--- config.mk ---
export PLATFORM = ihp-sg13g2
export DESIGN_NAME = log_compress
export DESIGN_NICKNAME = d
export VERILOG_FILES = /design/src/rtl/log_compress.sv
export SDC_FILE = /design/constraint.sdc
export NUM_CORES = 1
export LEC_CHECK = 0
export BUFFER_PORTS_ARGS = -buffer_cell sg13g2_buf_2
export CAP_MARGIN = 20
export CORE_ASPECT_RATIO = 0.7
export CORE_MARGIN = 20
export CORE_UTILIZATION = 35
export DETAILED_ROUTE_END_ITERATION = 10
export GPL_TIMING_DRIVEN = 0
export PLACE_DENSITY_LB_ADDON = 0.1
export SKIP_CTS_REPAIR_TIMING = 1
export SLEW_MARGIN = 10
export SYNTH_ARGS = -nofsm -noshare
export SYNTH_HDL_FRONTEND = slang
export SYNTH_SLANG_ARGS = --single-unit
--- constraint.sdc ---
create_clock -name clk -period 4.5 [get_ports clk]
set_input_delay 0.9 -clock clk [delete_from_list [all_inputs] [get_ports clk]]
set_output_delay 0.9 -clock clk [all_outputs]
set_load 0.005 [all_outputs]
--- src/rtl/log_compress.sv ---
// log_compress: iterative base-2 log of FIFO magnitude samples; define LOGC_CLAMP_EN to clamp inputs below MIN_THRESHOLD.
module log_compress #(
    parameter int DATA_WIDTH    = 48,
    parameter int FRAC_WIDTH    = 16,
    parameter int MIN_THRESHOLD = 1,
    parameter int NORM_WIDTH    = FRAC_WIDTH + 1,
    parameter int SHIFT_WIDTH   = $clog2(DATA_WIDTH)
) (
    input  logic                   clk,
    input  logic                   reset,
    input  logic [DATA_WIDTH-1:0]  data_in,
    input  logic                   fifo_out_valid,
    output logic                   log_in_ready,
    output logic [SHIFT_WIDTH-1:0] comp_int,
    output logic [NORM_WIDTH-1:0]  comp_frac,
    output logic                   comp_valid
);
    typedef enum logic [2:0] {IDLE, WAIT, NORM, ITER, DONE} state_t;
    localparam int CW = $clog2(FRAC_WIDTH);
    state_t                  state_q, state_d;
    logic [DATA_WIDTH-1:0]   x_q, x_d, xc;
    logic [SHIFT_WIDTH-1:0]  k_q, k_d, msb, int_q, int_d;
    logic [NORM_WIDTH-1:0]   m_q, m_d, m_norm, cfrac_q, cfrac_d;
    logic [2*NORM_WIDTH-1:0] me;
    logic [NORM_WIDTH:0]     sqh;
    logic [FRAC_WIDTH-1:0]   frac_q, frac_d;
    logic [CW-1:0]           cnt_q, cnt_d;
    logic                    ready_q, ready_d, valid_q, valid_d;

    always_comb begin
`ifdef LOGC_CLAMP_EN
        xc = (x_q < DATA_WIDTH'(MIN_THRESHOLD)) ? DATA_WIDTH'(MIN_THRESHOLD) : x_q;
`else
        xc = x_q;
`endif
        msb = '0;
        for (int i = 0; i < DATA_WIDTH; i++)
            if (xc[i]) msb = SHIFT_WIDTH'(i);
        m_norm = NORM_WIDTH'((xc << (SHIFT_WIDTH'(DATA_WIDTH - 1) - msb)) >> (DATA_WIDTH - NORM_WIDTH));
        me = {{NORM_WIDTH{1'b0}}, m_q};
        // keep only the Q2 bits that can form the next Q1 mantissa
        sqh = (NORM_WIDTH + 1)'((me * me) >> (NORM_WIDTH - 1));
    end

    always_comb begin
        state_d = state_q;
        x_d     = x_q;
        k_d     = k_q;
        m_d     = m_q;
        frac_d  = frac_q;
        cnt_d   = cnt_q;
        int_d   = int_q;
        cfrac_d = cfrac_q;
        case (state_q)
            IDLE: state_d = ready_q ? WAIT : IDLE;
            WAIT: begin
                state_d = fifo_out_valid ? NORM : IDLE;
                x_d     = fifo_out_valid ? data_in : x_q;
            end
            NORM: begin
                state_d = ITER;
                k_d     = msb;
                m_d     = m_norm;
                frac_d  = '0;
                cnt_d   = '0;
            end
            ITER: begin
                frac_d  = {frac_q[FRAC_WIDTH-2:0], sqh[NORM_WIDTH]};
                m_d     = sqh[NORM_WIDTH] ? sqh[NORM_WIDTH:1] : sqh[NORM_WIDTH-1:0];
                cnt_d   = cnt_q + 1'b1;
                state_d = (cnt_q == CW'(FRAC_WIDTH - 1)) ? DONE : ITER;
            end
            default: state_d = IDLE;
        endcase
        ready_d = state_d == IDLE;
        valid_d = state_d == DONE;
        int_d   = valid_d ? k_q : int_d;
        cfrac_d = valid_d ? {1'b0, frac_d} : cfrac_d;
    end

    always_ff @(posedge clk) begin
        if (reset) begin
            state_q <= IDLE;
            x_q     <= '0;
            k_q     <= '0;
            m_q     <= '0;
            frac_q  <= '0;
            cnt_q   <= '0;
            int_q   <= '0;
            cfrac_q <= '0;
            ready_q <= 1'b0;
            valid_q <= 1'b0;
        end else begin
            state_q <= state_d;
            x_q     <= x_d;
            k_q     <= k_d;
            m_q     <= m_d;
            frac_q  <= frac_d;
            cnt_q   <= cnt_d;
            int_q   <= int_d;
            cfrac_q <= cfrac_d;
            ready_q <= ready_d;
            valid_q <= valid_d;
        end
    end

    assign log_in_ready = ready_q;
    assign comp_int     = int_q;
    assign comp_frac    = cfrac_q;
    assign comp_valid   = valid_q;
endmodule

--- ihp-sg13g2_excerpts/config.mk ---
# Some lines of ihp-sg13g2/config.mk
# A value set with ?= is a default, which the design's own settings replace.
export DONT_USE_CELLS += \
sg13g2_lgcp_1 \
sg13g2_sighold \
sg13g2_slgcp_1 \
sg13g2_dfrbp_2
export IO_PLACER_V ?= Metal2
export IO_PLACER_H ?= Metal3
export MIN_ROUTING_LAYER    ?= Metal2
export MAX_ROUTING_LAYER    ?= Metal5
--- ihp-sg13g2_excerpts/tech.lef ---
# Some lines of ihp-sg13g2/lef/sg13g2_tech.lef
LAYER Metal2
  TYPE ROUTING ;
  DIRECTION VERTICAL ;
  PITCH 0.48 ;
  WIDTH 0.20 ;
END Metal2
LAYER Metal3
  TYPE ROUTING ;
  DIRECTION HORIZONTAL ;
  PITCH 0.42 ;
  WIDTH 0.20 ;
END Metal3
LAYER Metal4
  TYPE ROUTING ;
  DIRECTION VERTICAL ;
  PITCH 0.48 ;
  WIDTH 0.20 ;
END Metal4
LAYER Metal5
  TYPE ROUTING ;
  DIRECTION HORIZONTAL ;
  PITCH 0.42 ;
  WIDTH 0.20 ;
END Metal5
# Some lines of ihp-sg13g2/lef/sg13g2_stdcell.lef
SITE CoreSite
  CLASS CORE ;
  SIZE 0.48 BY 3.78 ;
END CoreSite
--- ihp-sg13g2_excerpts/setRC.tcl ---
# Some lines of ihp-sg13g2/setRC.tcl
# Resistance in kohm and capacitance in pF, per um of wire. Final timing uses extracted values instead.
set_layer_rc -layer Metal2 -resistance 2.53519E-03 -capacitance 1.69121E-04
set_layer_rc -layer Metal3 -resistance 1.54329E-03 -capacitance 1.82832E-04
set_layer_rc -layer Metal4 -resistance 6.31424E-04 -capacitance 1.66454E-04
set_layer_rc -layer Metal5 -resistance 6.84051E-04 -capacitance 8.57431E-05
set_wire_rc -signal -resistance 2.07259E-03 -capacitance 1.73072E-04
set_wire_rc -clock -resistance 2.48603E-03 -capacitance 1.44812E-04
--- ihp-sg13g2_excerpts/cells.lib ---
/* An excerpt, not the whole library; the values are those that the flow read. It holds, for a
   selection of cell families, the type with the most total area after synthesis (run 1). Some cells
   of the worst setup path after synthesis (run 1) are included. Some of that path's arcs have their
   delay table, with only the index points near the path's slews and loads. Of an arc's conditions,
   only those that set its delay on the path are kept. Further tables are examples, with their first
   few index points only. Everything else is left out. */
/* ihp-sg13g2/lib/sg13g2_stdcell_typ_1p20V_25C.lib */
library (sg13g2_stdcell_typ_1p20V_25C) {
  delay_model : table_lookup;
  capacitive_load_unit (1,pf);
  leakage_power_unit : "1pW";
  time_unit : "1ns";
  voltage_unit : "1V";
  nom_temperature : 25;
  nom_voltage : 1.2;
  operating_conditions (sg13g2_stdcell_typ_1p20V_25C) {
    process : 1;
    temperature : 25;
    voltage : 1.2;
  }
  power_lut_template (POWER_7x7ds1) {
    variable_1 : input_transition_time;
    variable_2 : total_output_net_capacitance;
  }
  lu_table_template (TIMING_DELAY_7x7ds1) {
    variable_1 : input_net_transition;
    variable_2 : total_output_net_capacitance;
  }
  power_lut_template (passive_POWER_7x1ds1) {
    variable_1 : input_transition_time;
  }
  cell (sg13g2_a21o_1) {
    area : 12.7008;
    pin (X) {
      direction : "output";
      function : "((A1*A2)+B1)";
      max_capacitance : 0.3;
      timing () {
        related_pin : "B1";
        timing_sense : positive_unate;
        timing_type : combinational;
        when : "(A1 * !A2)";
        cell_rise (TIMING_DELAY_7x7ds1) {
          index_1 ("0.0966, 0.174");
          index_2 ("0.001, 0.0234, 0.039");
          values ( \
            "0.0869486, 0.154797, 0.198204", \
            "0.1082, 0.178382, 0.221807" \
          );
        }
      }
    }
    pin (A1) {
      direction : "input";
      capacitance : 0.00271758;
    }
    pin (A2) {
      direction : "input";
      capacitance : 0.00280734;
    }
    pin (B1) {
      direction : "input";
      capacitance : 0.00263163;
    }
  }
  cell (sg13g2_a21oi_1) {
    area : 9.072;
    cell_leakage_power : 114.477;
    pin (Y) {
      direction : "output";
      function : "!((A1*A2)+B1)";
      max_capacitance : 0.3;
    }
    pin (A1) {
      direction : "input";
      capacitance : 0.00301392;
    }
    pin (A2) {
      direction : "input";
      capacitance : 0.00304949;
    }
    pin (B1) {
      direction : "input";
      capacitance : 0.00287829;
    }
  }
  cell (sg13g2_and3_1) {
    area : 12.7008;
    pin (X) {
      direction : "output";
      function : "(A*B*C)";
      max_capacitance : 0.3;
      timing () {
        related_pin : "C";
        timing_sense : positive_unate;
        timing_type : combinational;
        cell_fall (TIMING_DELAY_7x7ds1) {
          index_1 ("0.0186, 0.0966");
          index_2 ("0.001, 0.0234, 0.039");
          values ( \
            "0.0691248, 0.127808, 0.163167", \
            "0.107598, 0.167, 0.202496" \
          );
        }
      }
    }
    pin (A) {
      direction : "input";
      capacitance : 0.00253572;
    }
    pin (B) {
      direction : "input";
      capacitance : 0.00251441;
    }
    pin (C) {
      direction : "input";
      capacitance : 0.00252248;
    }
  }
  cell (sg13g2_buf_1) {
    area : 7.2576;
    pin (X) {
      direction : "output";
      function : "A";
      max_capacitance : 0.3;
      timing () {
        related_pin : "A";
        timing_sense : positive_unate;
        timing_type : combinational;
        cell_fall (TIMING_DELAY_7x7ds1) {
          index_1 ("0.0186, 0.0966");
          index_2 ("0.001, 0.0234, 0.039");
          values ( \
            "0.0526983, 0.107891, 0.142774", \
            "0.0854813, 0.142136, 0.177085" \
          );
        }
      }
    }
    pin (A) {
      direction : "input";
      capacitance : 0.00226339;
    }
  }
  cell (sg13g2_dfrbpq_1) {
    area : 48.9888;
    cell_leakage_power : 510.516;
    pin (Q) {
      direction : "output";
      function : "IQ";
      max_capacitance : 0.3;
    }
    pin (CLK) {
      direction : "input";
      capacitance : 0.00276968;
      internal_power () {
        rise_power (passive_POWER_7x1ds1) {
          index_1 ("0.0186, 0.0966");
          values ( \
            "0.0110468, 0.0106605" \
          );
        }
      }
    }
    pin (D) {
      direction : "input";
      capacitance : 0.00141962;
    }
    pin (RESET_B) {
      direction : "input";
      capacitance : 0.00508666;
    }
    ff (IQ,IQN) {
      clear : "RESET_B'";
      clocked_on : "CLK";
      next_state : "D";
    }
  }
  cell (sg13g2_mux2_1) {
    area : 18.144;
    pin (X) {
      direction : "output";
      function : "(!S*A0)+(S*A1)";
      max_capacitance : 0.3;
      timing () {
        related_pin : "S";
        timing_sense : negative_unate;
        timing_type : combinational;
        when : "(A0 * !A1)";
        cell_fall (TIMING_DELAY_7x7ds1) {
          index_1 ("0.0186, 0.0966, 0.174, 0.3294");
          index_2 ("0.001, 0.0234");
          values ( \
            "0.138607, 0.204684", \
            "0.171992, 0.237997", \
            "0.193266, 0.259153", \
            "0.223782, 0.289763" \
          );
        }
      }
    }
    pin (A0) {
      direction : "input";
      capacitance : 0.00278055;
    }
    pin (A1) {
      direction : "input";
      capacitance : 0.00288461;
    }
    pin (S) {
      direction : "input";
      capacitance : 0.00505031;
    }
  }
  cell (sg13g2_nand2_1) {
    area : 7.2576;
    cell_leakage_power : 81.2456;
    pin (Y) {
      direction : "output";
      function : "!(A*B)";
      max_capacitance : 0.3;
    }
    pin (A) {
      direction : "input";
      capacitance : 0.00288593;
    }
    pin (B) {
      direction : "input";
      capacitance : 0.00297812;
    }
  }
  cell (sg13g2_nand4_1) {
    area : 10.8864;
    pin (Y) {
      direction : "output";
      function : "!(A*B*C*D)";
      max_capacitance : 0.3;
      timing () {
        related_pin : "B";
        timing_sense : negative_unate;
        timing_type : combinational;
        cell_fall (TIMING_DELAY_7x7ds1) {
          index_1 ("0.0966, 0.174");
          index_2 ("0.001, 0.0234");
          values ( \
            "0.0971045, 0.281225", \
            "0.115536, 0.311595" \
          );
        }
      }
    }
    pin (A) {
      direction : "input";
      capacitance : 0.00287103;
    }
    pin (B) {
      direction : "input";
      capacitance : 0.00301034;
    }
    pin (C) {
      direction : "input";
      capacitance : 0.00302907;
    }
    pin (D) {
      direction : "input";
      capacitance : 0.00299934;
    }
  }
  cell (sg13g2_nor2b_1) {
    area : 9.072;
    pin (Y) {
      direction : "output";
      function : "!(A+!B_N)";
      max_capacitance : 0.3;
      timing () {
        related_pin : "B_N";
        timing_sense : positive_unate;
        timing_type : combinational;
        cell_rise (TIMING_DELAY_7x7ds1) {
          index_1 ("0.0186, 0.0966");
          index_2 ("0.001, 0.0234");
          values ( \
            "0.0718906, 0.203199", \
            "0.105429, 0.236985" \
          );
        }
      }
    }
    pin (A) {
      direction : "input";
      capacitance : 0.00292348;
    }
    pin (B_N) {
      direction : "input";
      capacitance : 0.00226593;
    }
  }
  cell (sg13g2_o21ai_1) {
    area : 9.072;
    cell_leakage_power : 126.64;
    pin (Y) {
      direction : "output";
      function : "!((A1+A2)*B1)";
      max_capacitance : 0.3;
      timing () {
        related_pin : "A2";
        timing_sense : negative_unate;
        timing_type : combinational;
        cell_fall (TIMING_DELAY_7x7ds1) {
          index_1 ("0.0966, 0.174");
          index_2 ("0.001, 0.0234");
          values ( \
            "0.0625656, 0.168741", \
            "0.0752713, 0.197652" \
          );
        }
      }
    }
    pin (A1) {
      direction : "input";
      capacitance : 0.00337155;
    }
    pin (A2) {
      direction : "input";
      capacitance : 0.0033406;
    }
    pin (B1) {
      direction : "input";
      capacitance : 0.00320963;
    }
  }
  cell (sg13g2_xnor2_1) {
    area : 14.5152;
    cell_leakage_power : 194.767;
    pin (Y) {
      direction : "output";
      function : "!(A^B)";
      max_capacitance : 0.3;
      internal_power () {
        related_pin : "B";
        rise_power (POWER_7x7ds1) {
          index_1 ("0.0186, 0.0966, 0.174");
          index_2 ("0.001, 0.0234, 0.039");
          values ( \
            "0.00795466, 0.0079216, 0.00774113", \
            "0.00761747, 0.00777512, 0.00773681", \
            "0.00762305, 0.00778906, 0.00773407" \
          );
        }
      }
    }
    pin (A) {
      direction : "input";
      capacitance : 0.00562179;
    }
    pin (B) {
      direction : "input";
      capacitance : 0.00508831;
    }
  }
}
# ---- The excerpt's cells in the synthesized netlist (run 1)
# lib_cell n total_area_um2
set synth_cells_by_type {}
lappend synth_cells_by_type {dfrbpq_1 117 5731.7}
lappend synth_cells_by_type {xnor2_1 245 3556.2}
lappend synth_cells_by_type {nand2_1 441 3200.6}
lappend synth_cells_by_type {a21oi_1 306 2776.0}
lappend synth_cells_by_type {o21ai_1 306 2776.0}
lappend synth_cells_by_type {mux2_1 149 2703.5}
lappend synth_cells_by_type {buf_1 309 2242.6}
lappend synth_cells_by_type {a21o_1 99 1257.4}
lappend synth_cells_by_type {nand4_1 62 675.0}
lappend synth_cells_by_type {nor2b_1 61 553.4}
lappend synth_cells_by_type {and3_1 37 469.9}
lappend synth_cells_by_type {{other types (28)} 1300 13152.7}
lappend synth_cells_by_type {{all cells} 3432 39095.0}

# ---- Worst setup path after synthesis (run 1), arc by arc
# OpenSTA, ideal clock, no wires.
dict set report synth_launch {
  kind {register to register}
  launch_clk_at_ns 0.0000
}
# lib_cell pins edge_in_out in_slew_ns fanout load_pF arc_delay_ns
set synth_path_arcs {}
lappend synth_path_arcs {dfrbpq_1 CLK->Q rise->rise 0.0000 2 0.0199 0.2024}
lappend synth_path_arcs {buf_16 A->X rise->rise 0.0898 10 0.0438 0.0989}
lappend synth_path_arcs {buf_16 A->X rise->rise 0.0280 10 0.0334 0.0669}
lappend synth_path_arcs {buf_4 A->X rise->rise 0.0227 10 0.0309 0.0975}
lappend synth_path_arcs {buf_4 A->X rise->rise 0.0476 10 0.0271 0.1078}
lappend synth_path_arcs {nor2b_1 B_N->Y rise->rise 0.0449 1 0.0023 0.0908}
lappend synth_path_arcs {buf_1 A->X rise->rise 0.0452 10 0.0297 0.1444}
lappend synth_path_arcs {nor3_1 B->Y rise->fall 0.1290 1 0.0025 0.0672}
lappend synth_path_arcs {and3_1 C->X fall->fall 0.0415 1 0.0030 0.0856}
lappend synth_path_arcs {nor4_1 C->Y fall->rise 0.0233 1 0.0031 0.1242}
lappend synth_path_arcs {nand4_1 B->Y rise->fall 0.1178 1 0.0026 0.1153}
lappend synth_path_arcs {buf_2 A->X fall->fall 0.0779 4 0.0213 0.1163}
lappend synth_path_arcs {{[... 6 more ...]} - - - - - -}
lappend synth_path_arcs {buf_1 A->X fall->fall 0.0258 3 0.0116 0.0820}
lappend synth_path_arcs {a221oi_1 A1->Y fall->rise 0.0456 2 0.0065 0.1661}
lappend synth_path_arcs {o21ai_1 A2->Y rise->fall 0.1536 1 0.0028 0.0812}
lappend synth_path_arcs {a21o_1 A2->X fall->fall 0.0469 1 0.0030 0.1177}
lappend synth_path_arcs {a21oi_1 A2->Y fall->rise 0.0278 4 0.0116 0.1209}
lappend synth_path_arcs {o21ai_1 A1->Y rise->fall 0.1275 1 0.0029 0.0892}
lappend synth_path_arcs {a221oi_1 B1->Y fall->rise 0.0494 1 0.0051 0.1429}
lappend synth_path_arcs {mux2_1 S->X rise->fall 0.1340 1 0.0051 0.1943}
lappend synth_path_arcs {xnor2_1 B->Y fall->fall 0.0424 2 0.0056 0.1005}
lappend synth_path_arcs {mux2_1 A0->X fall->fall 0.0665 1 0.0029 0.1231}
lappend synth_path_arcs {a221oi_1 B1->Y fall->rise 0.0360 1 0.0027 0.1166}
lappend synth_path_arcs {a21o_1 B1->X rise->rise 0.1071 1 0.0014 0.0911}
dict set report synth_capture {
  arrival_ns 3.4883
  required_time_ns 4.3827
  slack_ns 0.8944
}

==> results.sh, run 1 <==
export IMPL_yosys_area_top_type_share_pct=14.7
export IMPL_clock_tree_from_tritoncts="done"
export IMPL_peakVddDrop_uv=3630
export IMPL_wl_metal4_um=3720
export IMPL_critPathCaptureType="register"
export IMPL_synthCells=3432
export IMPL_insertion_delay_ns=0.30
export IMPL_rsz0062_at_grt="yes"
export IMPL_fp_dieW_um=439
export IMPL_antenna_found_initial=0
export IMPL_pins_over_their_fanout_limit=1
export IMPL_fin_nets=4129
export IMPL_max_stage_delay_ns=0.24
export IMPL_achievable_frequency_ghz=0.219
export IMPL_numPlacedInstances=3803
export IMPL_ios=76
export IMPL_final_report_setup_violation_count=4
export IMPL_clkTransAtPathRegs_ns=0.02
export IMPL_path_max_fanout=8
export IMPL_tritoncts_num_sinks=117
export IMPL_finalWorstSetupSlack_ns=-0.0616
export IMPL_maxUsedRoutingLayer="Metal5"
export IMPL_fp_dieH_um=320
export IMPL_core_mm2=0.110
export IMPL_h_tree_level_count=5
export IMPL_final_core_utilization_pct=44.3
export IMPL_finalCritPeriodShare_pct=101
export IMPL_run_status="complete, but fails checks"
export IMPL_gp_congestion=0.523
export IMPL_drive_above_1_share_pct=14.8
export IMPL_total_overflow_reported_by_the_global_router=0
export IMPL_worst_ep_required_time_ns=4.67
export IMPL_dr_pass1_iters=5
export IMPL_grt_use_total_pct=11.1
export IMPL_antenna_cells=0
export IMPL_timing_critical_path_from_type="register"
export IMPL_hp_class="reg -> reg"
export IMPL_path_delay_family="compound AO/OA/AOI/OAI gates"
export IMPL_first_global_vias=25700
export IMPL_dp_slack_ns=-1.54
export IMPL_area_enclosed_by_the_die_boundary_mm2=0.140
export IMPL_cts_buffers=49
export IMPL_rows=73
export IMPL_netlist_top_cells_area="dfrbpq_1, xnor2_1, nand2_1"
export IMPL_pwr_density_cell_mw_per_mm2=106
export IMPL_post_synthesis_cell_area_mm2=0.0391
export IMPL_maxSlewViolCount=0
export IMPL_critPathBufInv=14
export IMPL_detail_route_vias_per_cell=6.23
export IMPL_skew_ns=0.0115
export IMPL_yosysTopAreaCell="dfrbpq_1"
export IMPL_synth_seq_area_share_pct=14.7
export IMPL_p_leak_uw=4.08
export IMPL_drt_wl_total_um=128000
export IMPL_post_route_drc_count=0
export IMPL_route_antenna_remaining_nets=0
export IMPL_synth_common_cells="nand2_1, buf_1, a21oi_1, o21ai_1, nor2_1"
export IMPL_drt_wirelength_per_cell_um=31.2
export IMPL_synth_lib_cells_used_distinct=39
export IMPL_post_dp_hpwl_um=105000
export IMPL_grt_pass1_wl_um=181000
export IMPL_cts_root_buf="buf_16"
export IMPL_numPortBuffers=73
export IMPL_synth_seq_cells=117
export IMPL_failing_checks="fanout limit, setup timing"
export IMPL_cts_buffer_depth=3
export IMPL_setup_worst_path_class="reg -> reg"
export IMPL_grt_max_degree=17
export IMPL_timing_final_hold_violations=0
export IMPL_fin_cells=4087
export IMPL_post_synth_top_count_cell="nand2_1"
export IMPL_timing_critical_path_arrival_ns=4.74
export IMPL_drt_iter0_drc=1389
export IMPL_max_slew_margin_pct=80.7
export IMPL_timing_max_cap_violations=0
export IMPL_area_growth_syn_to_layout_pct=24.7
export IMPL_well_tap_count=0
export IMPL_drt_metal2_wl_um=49700
export IMPL_postSynth_topFlopCell="dfrbpq_1"
export IMPL_critical_path_slowest_cell="dfrbpq_2"
export IMPL_overall_power_uw=5180
export IMPL_syn_area_per_cell_um2=11.4
export IMPL_worst_slew_pin_transition_ns=0.483
export IMPL_wl_metal3_um=71000
export IMPL_initial_core_util_pct=35.5
export IMPL_route_vias_total=25400
export IMPL_min_period_ns=4.56
export IMPL_synth_warning_count=1
export IMPL_critical_path_top_cell_by_count="o21ai_1"
[report_power, final]
part / switching [µW] / total [µW] / internal (µW)
registers: 14.5 / 1470 / 1460
clock network: 556 / 2140 / 1580
logic: 892 / 1570 / 672
[cells in the final DEF (no fill, tap or decap), types with 4 or more instances in the layout]
cell,count
buf_2,215
inv_1,95
dfrbpq_2,13
nand3b_1,32
buf_1,497
nor4_1,29
nor3_1,77
nor3_2,18
a221oi_1,68
nand3_1,113
and2_1,87
tiehi,117
nor4_2,8
or2_1,61
and4_1,15
buf_4,70
o21ai_1,306
or3_1,28
a21o_1,93
buf_8,107
nand4_1,62
nand2b_1,56
a21o_2,6
and3_1,35
nor2_2,13
nor2b_1,57
mux2_1,146
dfrbpq_1,104
a21oi_1,277
nand2_2,36
nand2_1,407
nor2b_2,4
a22oi_1,93
xor2_1,106
nor2_1,273
nand2b_2,4
a21oi_2,31
xnor2_1,245
buf_16,66
[sequential cells by signal, summed over array words and instances, names as in the netlist]
register,count
m_q,17
log_in_ready,1
frac_q,16
comp_int,6
comp_frac,16
state_q,3
x_q,48
k_q,6
cnt_q,4
[through the flow]
stage,setup TNS [ns],hold slack [ns],area [µm²]
2_1_floorplan,0,0.273,39900
3_5_place_dp,-24.31,0.292,41900
4_1_cts,-25.03,0.298,44200
5_1_grt,-3.68,0.303,48800
6_report,-0.110,0.295,48800
3_3_place_gp,-5.45,0.292,40600
[layer usage]
layer   global-route usage, %  up-vias
Metal5                   1.04        -
Metal2                   19.0    11700
Metal1                      -    13000
Metal3                   23.4      667
Metal4                  0.182      126
[cells by family after synthesis]
group                     count (synthesis)  synth area share [%]
buffers and inverters                   516                  11.3
other                                     2                0.0371
muxes                                   150                  7.01
and+or+nand+nor                        1422                  31.3
AOI/OAI and AO/OA                       874                  22.6
DFF                                     117                  14.7
xor gates and xnor gates                351                  13.0
[final timing paths]
kind,slack (ns),startpoint,cells past startpoint,endpoint
setup reg to reg,-0.06,m_q[7],34,m_q[8]
hold / removal,0.30,comp_int[5],2,comp_int[5]
setup / recovery,-0.06,m_q[7],34,m_q[8]
hold reg to reg,0.30,comp_int[5],2,comp_int[5]
[worst register-to-register path, delay by kind of cell (launching register included)]
kind | cells | stage delay [ns]
xor gates and xnor gates | 1 | 0.18
muxes | 2 | 0.38
DFF | 1 | 0.24
and+or+nand+nor | 4 | 0.53
AOI/OAI and AO/OA | 13 | 1.77
buffers and inverters | 14 | 1.35
[cell type report]
type                    count  area, µm²
fillers                  7174      61300
multi-input cells        2797      29500
flip-flops and latches    117       5760
repair buffers            507       5650
plain buffers             399       4220
clock buffers              49       2220
tie cells                 118        856
inverters                  89        504
clock inverters            11       59.9
No activity file was read; power rests on OpenSTA's default activity.
==> inputs of run 2 (changes only) <==
--- a/config.mk
+++ b/config.mk
@@ -13,6 +13,7 @@
 export DETAILED_ROUTE_END_ITERATION = 10
 export GPL_TIMING_DRIVEN = 0
 export PLACE_DENSITY_LB_ADDON = 0.1
+export SETUP_SLACK_MARGIN = 0.5
 export SKIP_CTS_REPAIR_TIMING = 1
 export SLEW_MARGIN = 10
 export SYNTH_ARGS = -nofsm -noshare
==> results.sh, run 2 (synthesis gave the netlist of run 1 again) <==
export IMPL_total_overflow_reported_by_the_global_router=0
export IMPL_post_route_drc_count=0
export IMPL_first_global_vias=25700
export IMPL_insertion_delay_ns=0.30
export IMPL_drt_wl_total_um=127000
export IMPL_critical_path_slowest_cell="a221oi_1"
export IMPL_holdPathStages=2
export IMPL_finalWorstSetupSlack_ns=-0.0147
export IMPL_most_common_layout_cells="buf_1, nand2_1, o21ai_1"
export IMPL_cts_root_buf="buf_16"
export IMPL_fin_worst_hold_slack_ns=0.295
export IMPL_clock_tree_from_tritoncts="done"
export IMPL_reg2reg_depth=33
export IMPL_well_tap_count=0
export IMPL_setup_worst_path_class="reg -> reg"
export IMPL_rows=73
export IMPL_route_vias_total=25600
export IMPL_fp_dieW_um=439
export IMPL_initial_core_util_pct=35.5
export IMPL_finalCritPeriodShare_pct=100
export IMPL_numPlacedInstances=3803
export IMPL_ios=76
export IMPL_regToRegStartpoint="m_q[3]"
export IMPL_drt_iter0_drc=1380
export IMPL_antenna_cells=0
export IMPL_whs_endpoint="comp_int[5]"
export IMPL_top_register="x_q"
export IMPL_timing_critical_path_arrival_ns=4.69
export IMPL_min_from="comp_int[5]"
export IMPL_largest_register_ff_count=48
export IMPL_route_antenna_remaining_nets=0
export IMPL_critPathCaptureType="register"
export IMPL_p_leak_uw=4.07
export IMPL_drive_above_1_share_pct=15.6
export IMPL_clkTransAtPathRegs_ns=0.02
export IMPL_worst_ep_required_time_ns=4.67
export IMPL_mostFrequentLayoutCell="buf_1"
export IMPL_gp_congestion=0.523
export IMPL_grt_max_degree=17
export IMPL_final_fill_count=7135
export IMPL_numPortBuffers=73
export IMPL_run_status="complete, but fails checks"
export IMPL_dr_pass1_iters=5
export IMPL_min_period_ns=4.51
export IMPL_fp_dieH_um=320
export IMPL_hp_class="reg -> reg"
export IMPL_pins_over_their_fanout_limit=1
export IMPL_detail_route_vias_per_cell=6.23
export IMPL_critPathBufInv=13
export IMPL_largestRegisters="x_q: 48 flops, m_q: 17 flops"
export IMPL_peakVddDrop_uv=3670
export IMPL_failing_checks="fanout limit, setup timing"
export IMPL_timing_critical_path_from_type="register"
export IMPL_r2r_setup_slack_ns=-0.01
export IMPL_drt_wirelength_per_cell_um=31.0
export IMPL_grt_pass1_wl_um=181000
export IMPL_path_delay_family="compound AO/OA/AOI/OAI gates"
export IMPL_area_growth_syn_to_layout_pct=25.8
export IMPL_final_report_setup_violation_count=2
export IMPL_cts_buffer_depth=3
export IMPL_tritoncts_num_sinks=117
export IMPL_dp_slack_ns=-1.54
export IMPL_skew_ns=0.0112
export IMPL_path_max_fanout=8
export IMPL_r2r_end="m_q[8]"
export IMPL_max_slew_margin_pct=80.4
export IMPL_fin_cells=4108
export IMPL_post_dp_hpwl_um=105000
export IMPL_timing_final_hold_violations=0
export IMPL_core_mm2=0.110
export IMPL_area_enclosed_by_the_die_boundary_mm2=0.140
export IMPL_antenna_found_initial=0
export IMPL_h_tree_level_count=5
export IMPL_final_core_utilization_pct=44.7
export IMPL_rsz0062_at_grt="yes"
export IMPL_maxSlewViolCount=0
export IMPL_timing_max_cap_violations=0
export IMPL_pwr_density_cell_mw_per_mm2=106
export IMPL_worst_slew_pin_transition_ns=0.491
export IMPL_achievable_frequency_ghz=0.222
export IMPL_fin_nets=4150
export IMPL_cts_buffers=49
export IMPL_grt_use_total_pct=11.1
export IMPL_max_stage_delay_ns=0.22
==> run 2: cell count changes in the layout (fill, tap and decap cells not counted), sizes merged <==
cell / delta
buf: +21
==> run 2: power breakdown <==
| part | total (µW) | switching (µW) | internal [µW] |
|---|---|---|---|
| logic | 1580 | 899 | 678 |
| clock network | 2140 | 556 | 1580 |
| registers | 1470 | 13.0 | 1460 |
| total | 5190 | 1470 | 3720 |
==> run 2: per-stage QoR <==
step | power, µW | cell area (µm²) | setup TNS [ns]
after CTS | 5020 | 44200 | -25.03
final | 5190 | 49200 | -0.0277
after global placement | 2780 | 40600 | -5.45
after floorplan | 2420 | 39900 | 0
after global routing | 5340 | 49200 | -4.08
after detailed placement | 2870 | 41900 | -24.31
==> run 2: cell type report <==
| class | instances | area [µm²] | share of cell area, % |
|---|---|---|---|
| clock inverter | 11 | 59.9 | 0.122 |
| inverter | 89 | 508 | 1.03 |
| timing repair buffer | 500 | 5670 | 11.5 |
| tie | 118 | 856 | 1.74 |
| multi-input combinational | 2797 | 29500 | 60.0 |
| sequential | 117 | 5750 | 11.7 |
| buffer | 427 | 4590 | 9.34 |
| clock buffer | 49 | 2220 | 4.52 |
==> run 2: tightest hold or removal path: cells and delay by family (launching register included) <==
kind	cells	cell delay, ns
simple gates	1	0.03
compound gates	1	0.05
flops	1	0.17
==> run 2: worst max path at each step <==
stage | startpoint | to | slack, ns | cells past startpoint
final | m_q[3] | m_q[8] | -0.01 | 33
after global routing | m_q[7] | m_q[8] | -0.35 | 33
after CTS | m_q[2] | m_q[7] | -1.55 | 31
after detailed placement | m_q[14] | m_q[6] | -1.54 | 30
after global placement | m_q[8] | m_q[8] | -0.44 | 26
after floorplan | m_q[6] | m_q[8] | 0.89 | 29
==> run 2: layer usage <==
layer | wire length (µm) | track usage, %
Metal5 | 2690 | 1.04
Metal4 | 3470 | 0.182
Metal3 | 71400 | 23.4
Metal2 | 49800 | 19.0
==> inputs of run 3 (changes only) <==
--- a/config.mk
+++ b/config.mk
@@ -7,10 +7,13 @@
 export LEC_CHECK = 0
 export BUFFER_PORTS_ARGS = -buffer_cell sg13g2_buf_2
 export CAP_MARGIN = 20
+export CELL_PAD_IN_SITES_DETAIL_PLACEMENT = 2
+export CELL_PAD_IN_SITES_GLOBAL_PLACEMENT = 2
 export CORE_ASPECT_RATIO = 0.7
 export CORE_MARGIN = 20
 export CORE_UTILIZATION = 35
 export DETAILED_ROUTE_END_ITERATION = 10
+export GPL_ROUTABILITY_DRIVEN = 0
 export GPL_TIMING_DRIVEN = 0
 export PLACE_DENSITY_LB_ADDON = 0.1
 export SETUP_SLACK_MARGIN = 0.5
@@ -19,3 +22,4 @@
 export SYNTH_ARGS = -nofsm -noshare
 export SYNTH_HDL_FRONTEND = slang
 export SYNTH_SLANG_ARGS = --single-unit
+export TNS_END_PERCENT = 10
==> results.sh, run 3 (synthesis gave the netlist of run 1 again) <==
export IMPL_run_status="complete, but fails checks"
export IMPL_failing_checks="fanout limit, setup timing"
export IMPL_timing_critical_path_arrival_ns=5.05
export IMPL_wl_metal4_um=6810
export IMPL_drt_wl_total_um=164000
export IMPL_finalWorstSetupSlack_ns=-0.407
export IMPL_dr_pass1_iters=5
export IMPL_ios=76
export IMPL_detail_route_vias_per_cell=6.61
export IMPL_antenna_found_initial=0
export IMPL_overall_power_uw=5350
export IMPL_cts_root_buf="buf_16"
export IMPL_max_slew_margin_pct=80.5
export IMPL_numPortBuffers=73
export IMPL_share_of_power_burned_in_the_clock_network_pct=40.4
export IMPL_p_leak_uw=3.94
export IMPL_drive_above_1_share_pct=15.5
export IMPL_cts_buffer_depth=3
export IMPL_grt_use_total_pct=13.1
export IMPL_max_stage_delay_ns=0.30
export IMPL_most_common_layout_cells="buf_1, nand2_1, o21ai_1"
export IMPL_fin_nets=4293
export IMPL_power_share_switching_pct=29.7
export IMPL_final_fill_count=7658
export IMPL_top_register="x_q"
export IMPL_well_tap_count=0
export IMPL_achievable_frequency_ghz=0.204
export IMPL_tritoncts_num_sinks=117
export IMPL_path_max_fanout=8
export IMPL_critPathCaptureType="register"
export IMPL_pwr_density_cell_mw_per_mm2=105
export IMPL_mostFrequentLayoutCell="buf_1"
export IMPL_fp_dieW_um=439
export IMPL_rows=73
export IMPL_timing_max_cap_violations=0
export IMPL_drt_iter0_drc=1809
export IMPL_drt_metal2_wl_um=74500
export IMPL_h_tree_level_count=5
export IMPL_setup_tns_final_ns=-5.24
export IMPL_skew_ns=0.0117
export IMPL_final_report_setup_violation_count=18
export IMPL_route_vias_total=28100
export IMPL_critPathBufInv=16
export IMPL_timing_critical_path_from_type="register"
export IMPL_clock_tree_from_tritoncts="done"
export IMPL_critical_path_slowest_cell="nand4_1"
export IMPL_antenna_cells=0
export IMPL_insertion_delay_ns=0.30
export IMPL_pins_over_their_fanout_limit=1
export IMPL_fp_dieH_um=320
export IMPL_timing_final_hold_violations=0
export IMPL_hp_class="reg -> reg"
export IMPL_area_growth_syn_to_layout_pct=30.4
export IMPL_largest_register_ff_count=48
export IMPL_p_int_uw=3760
export IMPL_sequentialPowerShare_pct=27.4
export IMPL_area_enclosed_by_the_die_boundary_mm2=0.140
export IMPL_setup_worst_path_class="reg -> reg"
export IMPL_route_antenna_remaining_nets=0
export IMPL_wl_metal3_um=80600
export IMPL_grt_pass1_wl_um=212000
export IMPL_post_dp_hpwl_um=124000
export IMPL_power_share_combinational_pct=32.2
export IMPL_first_global_vias=27300
export IMPL_finalCritPeriodShare_pct=109
export IMPL_min_period_ns=4.91
export IMPL_clkTransAtPathRegs_ns=0.03
export IMPL_rsz0062_at_grt="yes"
export IMPL_core_mm2=0.110
export IMPL_worst_ep_required_time_ns=4.64
export IMPL_drt_wirelength_per_cell_um=38.5
export IMPL_largestRegisters="x_q: 48 flops, m_q: 17 flops"
export IMPL_total_overflow_reported_by_the_global_router=0
export IMPL_post_route_drc_count=0
export IMPL_peakVddDrop_uv=5380
export IMPL_net_switching_power_uw=1590
export IMPL_cts_buffers=49
export IMPL_initial_core_util_pct=35.5
export IMPL_path_delay_family="compound AO/OA/AOI/OAI gates"
export IMPL_maxSlewViolCount=0
export IMPL_grt_max_degree=17
export IMPL_worst_slew_pin_transition_ns=0.488
==> run 3: final timing paths <==
path	from	endpoint	slack (ns)	depth (start not counted)
setup reg to reg	m_q[11]	m_q[2]	-0.41	36
setup / recovery	m_q[11]	m_q[2]	-0.41	36
hold / removal	comp_frac[5]	comp_frac[5]	0.30	2
hold reg to reg	comp_frac[5]	comp_frac[5]	0.30	2
==> run 3: worst min-delay path, delay by kind of cell, from the launching register on <==
kind,cells,cell delay [ns]
and+or+nand+nor,1,0.03
DFF,1,0.17
AOI/OAI and AO/OA,1,0.07
==> run 3: cell type report <==
cell class / count / area [µm²] / area share, %
multi-input cells: 2797 / 29500 / 57.9
repair buffers: 643 / 7040 / 13.8
flip-flops and latches: 117 / 5750 / 11.3
plain buffers: 427 / 5020 / 9.84
clock buffers: 49 / 2220 / 4.36
tie cells: 118 / 856 / 1.68
inverters: 89 / 504 / 0.989
clock inverters: 11 / 59.9 / 0.117
==> run 3: routing by layer <==
layer / vias up / GRT usage [%] / share of wire [%]
Metal3: 1012 / 25.4 / 49
Metal5: - / 0.527 / 1.0
Metal1: 13300 / - / -
Metal2: 13700 / 26.0 / 46
Metal4: 79 / 0.203 / 4.2
==> run 3: per-stage QoR <==
step                      area [µm²]  setup WS [ns]  util (%)  instances  hold slack (ns)
after floorplan                39900          0.894         -       3548            0.273
after global placement         40600         -0.637      36.9       3621            0.291
final                          51000         -0.407      46.3       4251            0.301
after detailed placement       41900          -1.87      38.1       3803            0.293
after global routing           51000         -0.661      46.3       4251            0.313
after CTS                      44200          -1.88      40.2       3863            0.279
==> run 3: power groups by stage <==
stage	sequential, µW	combinational [µW]	clock [µW]
final	1470	1720	2160
after global placement	1480	1310	0
after global routing	1470	1800	2220
after floorplan	1470	953	0
after detailed placement	1480	1450	0
after CTS	1470	1460	2160
